File: src/rtl/uart_tx_arbiter.sv
// rtl/uart_tx_arbiter.sv - round-robin byte arbiter and burst sequencer for one shared UART transmitter
// Optional per-grant ID header byte: UART_TX_ARB_ID_HDR_EN
module uart_tx_arbiter #(
  parameter int N            = 4,
  parameter int BUSY_TIMEOUT = 3
) (
  input  logic           clk,
  input  logic           rst,
  input  logic [N-1:0]   req,
  input  logic [N-1:0]   last,
  input  logic [8*N-1:0] data,
  input  logic           pen_cfg,
  input  logic           peven_cfg,
  output logic [N-1:0]   ack,
  output logic [N-1:0]   grant,
  output logic           tx_en,
  output logic [7:0]     tx_din,
  output logic           tx_pen,
  output logic           tx_peven,
  input  logic           tx_busy,
  output logic           err
);

  localparam int IW = (N > 1) ? $clog2(N) : 1;
  localparam int CW = (BUSY_TIMEOUT > 1) ? $clog2(BUSY_TIMEOUT) : 1;

`ifdef UART_TX_ARB_ID_HDR_EN
  typedef enum logic [2:0] {IDLE, ISSUE, WAIT_BUSY, WAIT_DONE, HDR} state_t;
`else
  typedef enum logic [1:0] {IDLE, ISSUE, WAIT_BUSY, WAIT_DONE} state_t;
`endif

  state_t          state, state_n;
  logic [IW-1:0]   idx, idx_n;
  logic [IW-1:0]   lastg, lastg_n;
  logic [IW-1:0]   sel;
  logic            found;
  logic            last_r, last_n;
  logic [CW-1:0]   cnt, cnt_n;
  logic [N-1:0]    ack_n, grant_n;
  logic            tx_en_n, tx_pen_n, tx_peven_n, err_n;
  logic [7:0]      tx_din_n;
  logic            more;
`ifdef UART_TX_ARB_ID_HDR_EN
  logic            hdr_r, hdr_n;
`endif

  // first requesting index after the previous owner, wrapping
  always_comb begin
    sel   = '0;
    found = 1'b0;
    for (int k = 1; k <= N; k++) begin
      if (!found && req[(int'(lastg) + k) % N]) begin
        sel   = IW'((int'(lastg) + k) % N);
        found = 1'b1;
      end
    end
  end

  always_comb begin
    state_n    = state;
    idx_n      = idx;
    lastg_n    = lastg;
    last_n     = last_r;
    cnt_n      = cnt;
    grant_n    = grant;
    ack_n      = '0;
    tx_en_n    = 1'b0;
    tx_din_n   = tx_din;
    tx_pen_n   = tx_pen;
    tx_peven_n = tx_peven;
    err_n      = 1'b0;
    more       = !last_r && req[idx];
`ifdef UART_TX_ARB_ID_HDR_EN
    hdr_n      = hdr_r;
    more       = hdr_r || (!last_r && req[idx]);
`endif
    case (state)
      IDLE: begin
        if (|req) begin
          idx_n      = sel;
          grant_n    = N'(1) << sel;
          tx_pen_n   = pen_cfg;
          tx_peven_n = peven_cfg;
          tx_en_n    = 1'b1;
`ifdef UART_TX_ARB_ID_HDR_EN
          tx_din_n   = {5'b10100, 3'(sel)};
          hdr_n      = 1'b1;
          state_n    = HDR;
`else
          tx_din_n   = data[8*sel +: 8];
          ack_n      = N'(1) << sel;
          last_n     = last[sel];
          state_n    = ISSUE;
`endif
        end
      end
`ifdef UART_TX_ARB_ID_HDR_EN
      HDR: begin
        cnt_n   = '0;
        state_n = WAIT_BUSY;
      end
`endif
      ISSUE: begin
        cnt_n   = '0;
        state_n = WAIT_BUSY;
      end
      WAIT_BUSY: begin
        if (tx_busy) begin
          state_n = WAIT_DONE;
        end else if (cnt == CW'(BUSY_TIMEOUT - 1)) begin
          // acked byte is dropped, not retried
          err_n   = 1'b1;
          grant_n = '0;
          lastg_n = idx;
          state_n = IDLE;
`ifdef UART_TX_ARB_ID_HDR_EN
          hdr_n   = 1'b0;
`endif
        end else begin
          cnt_n = cnt + CW'(1);
        end
      end
      WAIT_DONE: begin
        if (!tx_busy) begin
          if (more) begin
            tx_din_n = data[8*idx +: 8];
            ack_n    = N'(1) << idx;
            last_n   = last[idx];
            tx_en_n  = 1'b1;
            state_n  = ISSUE;
`ifdef UART_TX_ARB_ID_HDR_EN
            hdr_n    = 1'b0;
`endif
          end else begin
            grant_n = '0;
            lastg_n = idx;
            state_n = IDLE;
          end
        end
      end
      default: state_n = IDLE;
    endcase
  end

  always_ff @(posedge clk) begin
    if (!rst) begin
      state    <= IDLE;
      idx      <= '0;
      lastg    <= IW'(N - 1);
      last_r   <= 1'b0;
      cnt      <= '0;
      grant    <= '0;
      ack      <= '0;
      tx_en    <= 1'b0;
      tx_din   <= '0;
      tx_pen   <= 1'b0;
      tx_peven <= 1'b0;
      err      <= 1'b0;
`ifdef UART_TX_ARB_ID_HDR_EN
      hdr_r    <= 1'b0;
`endif
    end else begin
      state    <= state_n;
      idx      <= idx_n;
      lastg    <= lastg_n;
      last_r   <= last_n;
      cnt      <= cnt_n;
      grant    <= grant_n;
      ack      <= ack_n;
      tx_en    <= tx_en_n;
      tx_din   <= tx_din_n;
      tx_pen   <= tx_pen_n;
      tx_peven <= tx_peven_n;
      err      <= err_n;
`ifdef UART_TX_ARB_ID_HDR_EN
      hdr_r    <= hdr_n;
`endif
    end
  end

endmodule

File: config.mk
export PLATFORM = asap7
export DESIGN_NAME = uart_tx_arbiter
export DESIGN_NICKNAME = d
export VERILOG_FILES = /design/src/rtl/uart_tx_arbiter.sv
export SDC_FILE = /design/constraint.sdc
export NUM_CORES = 1
export LEC_CHECK = 0
export BUFFER_PORTS_ARGS = -buffer_cell BUFx4_ASAP7_75t_R
export CAP_MARGIN = 20
export CORE_ASPECT_RATIO = 0.7
export CORE_MARGIN = 3
export CORE_UTILIZATION = 58
export CORNER = TC
export CTS_CLUSTER_DIAMETER = 20
export CTS_CLUSTER_SIZE = 40
export DETAILED_ROUTE_END_ITERATION = 10
export PLACE_DENSITY = 0.95
export SLEW_MARGIN = 40
export SYNTH_ARGS = -nofsm -noshare
export SYNTH_HDL_FRONTEND = slang
export SYNTH_SLANG_ARGS = --single-unit
File: constraint.sdc
# times in ps, capacitances in fF
create_clock -name clk -period 625 [get_ports clk]
set_input_delay 125 -clock clk [delete_from_list [all_inputs] [get_ports clk]]
set_output_delay 125 -clock clk [all_outputs]
set_load 1 [all_outputs]
# --- Word-level counts from Yosys, hierarchy flattened ---
# Cells that the tools add are included.
classes:
  reduce_logical: 25
  add_sub_neg: 5
  n_shift: 4
  bitwise: 6
  mux: 62
  n_lt_le_gt_ge: 6
  n_eq_ne: 12
ops:
  columns: ["op", "n"]
  rows:
  - ["$shiftx A32 B6 Y8", 2]
  - ["$mux W4", 8]
  - ["$mux W2", 14]
  - ["$mux W8", 3]
  - ["$mux W1", 22]
  - ["$lt A3 B4 Y1 const B", 4]
  - ["$pmux W8 S2", 1]
  - ["$bmux W1 S2", 7]
  - ["$ne A2 B2 Y1 const B", 7]
  - ["$pmux W4 S3", 1]
  - ["$pmux W2 S2", 2]
  - ["$pmux W2 S4", 1]
  - ["$pmux W4 S2", 1]
  - ["$reduce_or A2 Y1", 4]
  - ["$shl A1 B2 Y4 const A", 2]
  - ["$add A2 B1 Y2 const B", 3]
  - ["$eq A2 B2 Y1 const B", 3]
  - ["$lt A2 B3 Y1 const B", 2]
  - ["$reduce_and A3 Y1", 2]
  - ["$reduce_and A6 Y1", 1]
  - ["$reduce_bool A2 Y1", 3]
  - ["$reduce_and A5 Y1", 1]
  - ["$add A2 B2 Y2 const B", 2]
  - ["$and A1 B1 Y1 const A", 4]
  - ["12 further kinds", 20]
word_totals:
  elab_cells: 132
  inputBits: 45
  regBits: 29

# --- Logic depth before layout (Yosys ltp) ---
# Gate-level depths: netlist of the first run.
logic_depth:
  ltp_word: 20
  depth_mapped: 8
  depth_no_buf: 6

# --- Worst setup path before layout of the first run ---
# OpenSTA, ideal clock, no wires.
synth_timing:
  kind: "input port to flip-flop"
  start: "input req[3]"
  end: "register tx_din[6]"
  arrival_ps: 331.3
  setup_ps: 6.8
  required_ps: 618.2
  setup_slack_ps: 286.9
  cell_stages: 8
  cell_sequence: "INVx1 > OA211x2 > AO221x1 > BUFx6f > OR2x2 > BUFx6f > OR3x1 > AO33x2"
synth_via:
  elab_chain_cells: 16
synth_lines:
  columns: ["element", "line_no", "rtl"]
  rows:
  - ["start, declared", "9", "input logic [N-1:0] req,"]
  - ["$bmux W1 S2", "53", "if (!found && req[(int'(lastg) + k) % N]) begin"]
  - ["$mux W1 (not written as such) (2 in series)", "53", null]
  - ["$mux W1", "53", null]
  - ["$logic_not A1 Y1", "53", null]
  - ["$logic_and A1 B1 Y1", "53", null]
  - ["$mux W1", "53", null]
  - ["$logic_not A1 Y1", "53", null]
  - ["$logic_and A1 B1 Y1", "53", null]
  - ["$mux W1", "53", null]
  - ["$logic_not A1 Y1", "53", null]
  - ["$logic_and A1 B1 Y1", "53", null]
  - ["$mux W2", "53", null]
  - ["$shiftx A32 B6 Y8", "91", "tx_din_n = data[8*sel +: 8];"]
  - ["$mux W8", "80", "if (|req) begin"]
  - ["$pmux W8 S2", "78", "case (state)"]
  - ["end signal, assigned", "172", "tx_din <= tx_din_n;"]
  - ["end, declared", "17", "output logic [7:0] tx_din,"]
# Several ways; a longest one is shown, not always the timed one. The select of a mux whose other input is x is not followed.
# A chain may end at the register's enable or synchronous reset.

# --- Worst setup path after layout of the first run ---
layout_timing:
  start: "register idx[0]"
  end: "register tx_din[6]"
layout_via:
  elab_chain_cells: 5
layout_lines:
  columns: ["element", "line_no", "rtl"]
  rows:
  - ["start, declared", "34", "logic [IW-1:0] idx, idx_n;"]
  - ["start signal, assigned", "165", "idx <= idx_n;"]
  - ["branches (longest 5 deep; another with $shiftx A32 B6 Y8)", null, null]
# Several ways; the timed one is not identified. The select of a mux whose other input is x is not followed.

==> run summary, run 1 <==
The flow ran to the end, and the final reports show no timing, DRC or antenna violations. The total via count in the routed design came out at 2900. The internal portion of the total power is 0.143 mW. The required time at the worst-slack endpoint was 666 ps; the register clock-pin slew on the reported worst setup and hold paths was 36 ps.

Net switching is 33.8% of the power. The worst IR drop on VDD was 2380 uV. The die covers 180 um2. Traced cell by cell, the critical path runs through INVx1, OA211x2, OR5x1, NAND2x2, AND3x1, AO33x2. Setup total negative slack on the finished layout was measured at 0 ps.

The tools report the initial cell density of the core as 63.6%. The critical path in this run is classified as flip-flop to flip-flop. The peak per-stage delay on the critical path works out to 96 ps. For the post-placement cell count, the log shows 375. The largest total area in the synthesized netlist belongs to DFFHQNx1. For the synthesis warning total, the log shows 1. After clock tree synthesis, the repair step resized 0 gates. In the routed design, unresolved DRC markers number 0. The tool flagged a number of max-cap violations equal to 0. The routed length per placed instance was 2.26 um. The number of buffers on the longest clock path was 2.

After detailed routing, the number of vias per cell comes to 7.53. After routing the design area is 39.0 um2. The commonest cells after synthesis are AND2x2, INVx1, AO21x1. The floorplan step defined a core boundary enclosing 49.6 um2. The post-route netlist has 47.5% of its cells at a drive strength greater than 1. The number of buffers inserted during clock tree synthesis came out at 5. CTS built an H-tree with a depth of 2. TritonCTS built the clock tree.

The number of global-route vias before repair came out at 2572. The final hold violation count was 0. The final critical-path share of the clock period came out at 57.7%. The most numerous cell in the Yosys netlist was AND2x2.

The logs give 33 for the pin count of the biggest net entering global routing and 243 for the number of fill cells. The floorplan has 21 rows. On the final layout, the worst hold slack is 69.0 ps. The maximum operating frequency was 2.77 GHz. In this run the static leakage power is 36.2 nW. The horizontal die dimension works out to 14.8 um. The number of non-filler instances in the completed layout came out at 385. Setup repair after global routing left no endpoint under its margin. The post-synthesis sequential area ratio came out at 26.8%.

STA classifies the critical path startpoint as a flip-flop. The most critical setup path has its startpoint at idx[0]. After synthesis, the share of flip-flops with an asynchronous set or reset is 0%. After clock tree synthesis, the setup repair step added 0 buffers. The number of pins with negative max-slew slack in the final report was 0. The area growth from synthesis to layout is 23.7%. Number of buffer cells added on primary ports: 64. The root buffer cell chosen for the clock tree is BUFx2. The logs give 0 for the number of antenna repair diodes and 5.57% for the total track usage. The synthesized design contains 29 register bits. A synthesized cell averages 0.111 um2.

In this run, the number of DRC markers left after iteration 0 of detailed routing was 50. The worst setup path is captured at a flip-flop. For this design, the slowest cell found on the critical path is DFFHQNx1.

Across the whole layout, storage elements account for 8.46 um2. The shortest clock period the worst path allows after layout is 361 ps, and the share of total power in combinational logic is 42.3%. STA puts the critical path data arrival time at 402 ps. The count of TritonRoute iterations in the first routing pass was 4. The die is 12.2 um tall. In this run, distinct cell masters in the synthesized netlist total 28. TritonCTS sink count: 29. The worst hold path belongs to the class flip-flop to flip-flop.

For this block, the routed nets add up to 870 um of wire. The logs give 387 for the final net count and 330 for the net count after synthesis. For the worst-skew pair, the clock arrives at the later sink with an insertion delay of 53 ps. The worst register-to-register path begins at idx[0]. The tools report the startpoint of the most critical hold path as cnt[0].

The kind of cell adding the most delay to the critical path is simple AND/OR/NAND/NOR gates. The net switching power figure was 0.0730 mW; the area share of the largest cell type after synthesis was 26.8%. Yosys attributes the largest share of cell area to DFFHQNx1, AND2x2, AO21x1.

Worst slack at placement: 202 ps. The tools report the quantity of hold-fixing buffers added after cts as 0. The first global-routing pass estimated 1310 um of wire.

In this run, flip-flops and latches consume 35.0% of the power. The setup slack of the worst register-to-register path is 264 ps. For this design the top-level I/O count stands at 65. For the pin with the worst max-slew slack, the measured transition is 137 ps. Routability-driven placement finished with a final weighted congestion of 0.549. The least setup slack across all paths after layout is 264 ps, and the combined area of the multi-input logic cells is 20.0 um2. Residual antenna-violating net count after detailed routing: 0.

The final worst clock skew is 4.82 ps. The mapped netlist covers 31.5 um2. Of all nets on the critical path, the largest fanout is 13. The clock network burns 22.8% of the power.

In this run the power density over the cells is 5550 nW/um2. Summed over all layers, the global routing overflow is 0. The most used flip-flop cell after synthesis is DFFHQNx1. The post-detailed-placement half-perimeter wirelength was 686 um. The critical path buffer and inverter count is 1, and the post-place instance area is 37.8 um2. After technology mapping, the gate count stands at 285. Setup violations remaining at the end of the flow were counted as 0. Measured against its own limit, the worst slew margin works out to 57.2%.
-- layer usage --
metal | vias up | wire length [um] | global-route usage (%)
M5 | 2 | 55 | 2.23
M6 | 0 | 0 | 0
M1 | 1116 | - | -
M4 | 45 | 168 | 3.78
M3 | 294 | 352 | 9.25
M2 | 1443 | 293 | 12.3
M7 | - | 0 | 0
-- power by group through the flow --
stage / logic [mW] / clock network, mW / registers, mW
after floorplan: 0.0734 / 0 / 0.0734
after global placement: 0.0895 / 0 / 0.0779
after detailed placement: 0.0904 / 0 / 0.0780
after CTS: 0.0908 / 0.0490 / 0.0755
after global routing: 0.0955 / 0.0506 / 0.0761
final: 0.0915 / 0.0492 / 0.0756
-- through the flow --
stage	power, mW	util [%]
3_5_place_dp	0.168	76.3
5_1_grt	0.222	78.6
2_1_floorplan	0.147	-
6_report	0.216	78.6
3_3_place_gp	0.167	76.3
4_1_cts	0.215	78.2
-- sequential cells by signal, indices dropped and copies added, names as in the netlist --
signal,count
ack,4
cnt,2
err,1
grant,4
idx,2
last_r,1
lastg,2
state,2
tx_din,8
tx_en,1
tx_pen,1
tx_peven,1
-- path summary, 6_finish.rpt --
kind / endpoint / cells past startpoint
min: err / 1
min reg2reg: err / 1
max: tx_din[6] / 6
max reg2reg: tx_din[6] / 6
-- layout make-up --
class / count / share of cell area [%]
multi-input combinational: 203 / 51.2
sequential: 29 / 21.7
timing repair buffer: 66 / 17.2
inverter: 37 / 4.23
tap: 42 / 3.14
clock buffer: 6 / 2.06
clock inverter: 2 / 0.449
-- cell families after synthesis --
kind of cell	share of synthesized area [%]
AND/OR/NAND/NOR	33.3
buffers and inverters	9.81
flip-flops	26.8
AO/OA/AOI/OAI	30.0
-- placed cells by master (no fill, tap or decap), drive strengths merged --
cell,instances
AO22,1
AO32,1
OR5,1
OAI21,1
OR3,22
AOI221,1
AND4,3
AO21,30
BUF,72
AOI21,4
DFFHQN,29
OR4,2
OR2,3
INV,39
AO221,11
NOR2,11
OA21,18
OA211,9
AND3,15
AO33,9
AND5,1
AND2,48
NAND2,12
No activity file was read; power rests on OpenSTA's default activity.
==> inputs of run 2 (changes only) <==
CORE_UTILIZATION = 49   (was 58)
PLACE_DENSITY = 0.88   (was 0.95)
clock period = 290 ps   (was 625 ps; I/O delays follow)
==> run 2 against run 1 <==
Net effect: the run now ends with negative setup slack unresolved; clock skew rose by 0.75 ps; sequential share of layout area shrank 1.0 points; die area increased by 9.9%.
==> run summary, run 2 (synthesized netlist as in run 1, its figures left out) <==
The flip-flop count of the largest register after layout came out at 8 (unchanged). The initial cell density of the core is 53.1% (-10 points), and the number of max-cap violations is 0 (unchanged). The number of buffers on the longest clock path was 2 (unchanged).

Pin count of the biggest net entering global routing: 33 (unchanged). TritonCTS built the clock tree. The finished layout cell area came out at 40.9 um2 (+4.9%). Element type at the critical path end: a flip-flop.

The shortest clock period the worst path allows after layout was 294 ps (-66.7 ps). The register share of total power was 33.8% (-1.2 points). The flow ran to the end, but the final reports show violations. Net switching share of the total power: 34.7% (+0.95 points). The critical path startpoint category is a flip-flop.

The M2 wire length was 337 um (+15%). The static leakage was 39.1 nW (+7.9%); the horizontal die dimension was 15.6 um (+5.2%). The master of the slowest instance on the critical path was DFFHQNx1.

The final worst clock skew is 5.58 ps (+0.753 ps). The total via count in the routed design came out at 2993 (+3.2%). For the core area, the log shows 59.4 um2 (+20%). Leaving out fill and tap cells, the most frequent cell in the layout is BUFx4. The tools report the net switching power figure as 0.159 mW (+120%).

The run gives 104 (+110%) as the detailed router's first-iteration violation count. From synthesis to final layout, the design area changed by 29.8%. More flip-flops sit in one register than any other, and that register is tx_din. The quantity of hold-fixing buffers added after cts was 0 (unchanged). The number of vias per cell after detailed routing was 7.30 (-3.1%); the worst IR drop on VDD was 4910 uV (+110%). The final critical-path share of the clock period works out to 101% (+44 points). Power per unit of standard cell area: 11200 nW/um2 (+100%). The run gives 743 um (+8.3%) as the post-detailed-placement half-perimeter wirelength.

The largest registers in the layout are tx_din (8), ack (4), grant (4). The area enclosed by the die boundary was 198 um2 (+9.9%); the weighted congestion at the end of routability-driven global placement was 0.529 (-3.6%). The M4 wirelength from detailed routing was 160 um (-4.8%). Maximum operating frequency: 3.40 GHz (+23%). The power share of the clock group is 16.2% (-6.6 points), and the share of total power in combinational logic is 50.0% (+7.7 points).

The number of buffer cells added on primary ports was 64 (unchanged); the number of pins with negative max-slew slack in the final report was 0 (unchanged). The peak fanout along the critical path was 9 (-4). The top cell types in the final layout, fill and taps aside, are BUFx4, AND2x2, INVx1, AO21x1, DFFHQNx1.

Total track usage: 5.55% (-0.016 points). The site row count is 23 (+9.5%). The number of buffers inserted during clock tree synthesis is 5 (unchanged).

The run gives 53 ps (about the same) as the clock latency on the worst-skew pair. The final reports fail on negative setup slack. TritonCTS sink count: 29 (unchanged).

Residual antenna-violating net count after detailed routing: 0 (unchanged). The tightest min-delay check is of the input pin to flip-flop type. The worst-margin pin slew is 70.3 ps (-66.5 ps), and the final net count is 408 (+5.4%). The number of top-level design ports was 65 (unchanged); the count of TritonRoute iterations in the first routing pass was 4 (unchanged). The run gives 0 (unchanged) as the final global-route overflow total. The H-tree depth came out at 2 (unchanged). The tools report the final hold violation count as 0 (unchanged). Height of the chip: 12.7 um (+4.5%). Post-place instance area: 39.4 um2 (+4.2%). The relative max-transition margin is 78.0% (+21 points).

The required time at the worst-slack endpoint is 339 ps (-328 ps). The remaining design rule violation count is 0 (unchanged), and the peak per-stage delay on the critical path is 63 ps (-32 ps). Setup repair after global routing could not meet its margin everywhere. The tools report the first-pass GRT wire length as 1440 um (+10%). The total length of routed M3 wires is 405 um (+15%), and the total of endpoints with negative setup slack in the final report is 9 (+9). The data arrival time of the critical path is 343 ps (-59 ps), and the total power is 0.457 mW (+110%). Traced cell by cell, the critical path runs through BUFx3, INVx3, OA211x2, AO221x1, OR2x2, OR3x1, AO33x2.

The share of layout cells above drive strength 1 is 51.4% (+3.9 points). The critical path in this run is classified as flip-flop to flip-flop. The number of global-route vias before repair is 2708 (+5.3%), and the routed length per placed instance is 2.31 um (+2.3%).

The run gives 0.299 mW (+110%) as the internal power consumption. The tools report the least setup slack across all paths after layout as -4.07 ps (-268 ps). The register clock-pin slew on the reported worst setup and hold paths is 32 ps (-4 ps), and the number of antenna repair diodes is 0 (unchanged). The final routed wirelength across all metal layers came out at 948 um (+9.0%).

Minimum hold slack: 40.4 ps (-28.6 ps). The tree is rooted in a BUFx2.
[run 2: routing by layer]
metal  GRT usage (%)  up-vias  part of all wire (%)
M6                 0        0                     0
M1                 -     1159                     -
M3              9.99      286                    43
M2              13.0     1500                    36
M5              1.50        0                   4.7
M7                 0        -                     0
M4              2.56       48                    17
[run 2: cell type report]
type	instances	area (um2)
Tap cell	46	1.34
Sequential cell	29	8.46
Timing Repair Buffer	86	8.62
Clock inverter	1	0.0729
Multi-Input combinational cell	204	20.2
Fill cell	342	18.4
Inverter	37	1.66
Clock buffer	7	0.554
[run 2: path summary, 6_finish.rpt]
kind	startpoint	endpoint	slack, ps	cells past startpoint
worst min-delay path	pen_cfg	tx_pen	40	2
worst max-delay path	lastg[1]	tx_din[6]	-4	7
worst max register to register	lastg[1]	tx_din[6]	-4	7
worst min register to register	cnt[0]	err	69	1
[run 2: power groups by stage]
stage | Clock [mW] | Combinational (mW) | Sequential, mW
floorplan | 0 | 0.158 | 0.158
global placement | 0 | 0.215 | 0.160
detailed placement | 0 | 0.217 | 0.161
CTS | 0.0739 | 0.222 | 0.155
global route | 0.0784 | 0.239 | 0.155
finish | 0.0741 | 0.229 | 0.154
[run 2: per-stage QoR]
stage	setup slack [ps]	util, %	std cells	TNS (ps)
after floorplan	0.291	-	285	0
final	-4.07	68.9	410	-18.4
after detailed placement	-15.8	66.4	394	-137
after CTS	0.166	68.2	407	0
after global placement	-12.3	66.4	394	-109
after global routing	-9.42	68.9	410	-75.0
[run 2: critical path, delay by kind of cell (launching register included)]
family	cells	cell delay (ps)
AO/OA/AOI/OAI	3	116
buffers and inverters	2	33
flip-flops	1	63
AND/OR/NAND/NOR	2	75
[run 2: repair_timing]
item | CTS | global route
pin swaps | 4 | 9
cloned | 2 | 1
setup buffers | 4 | 2
endpoints found under the setup margin | 9 | 10
resized for setup | 2 | 4
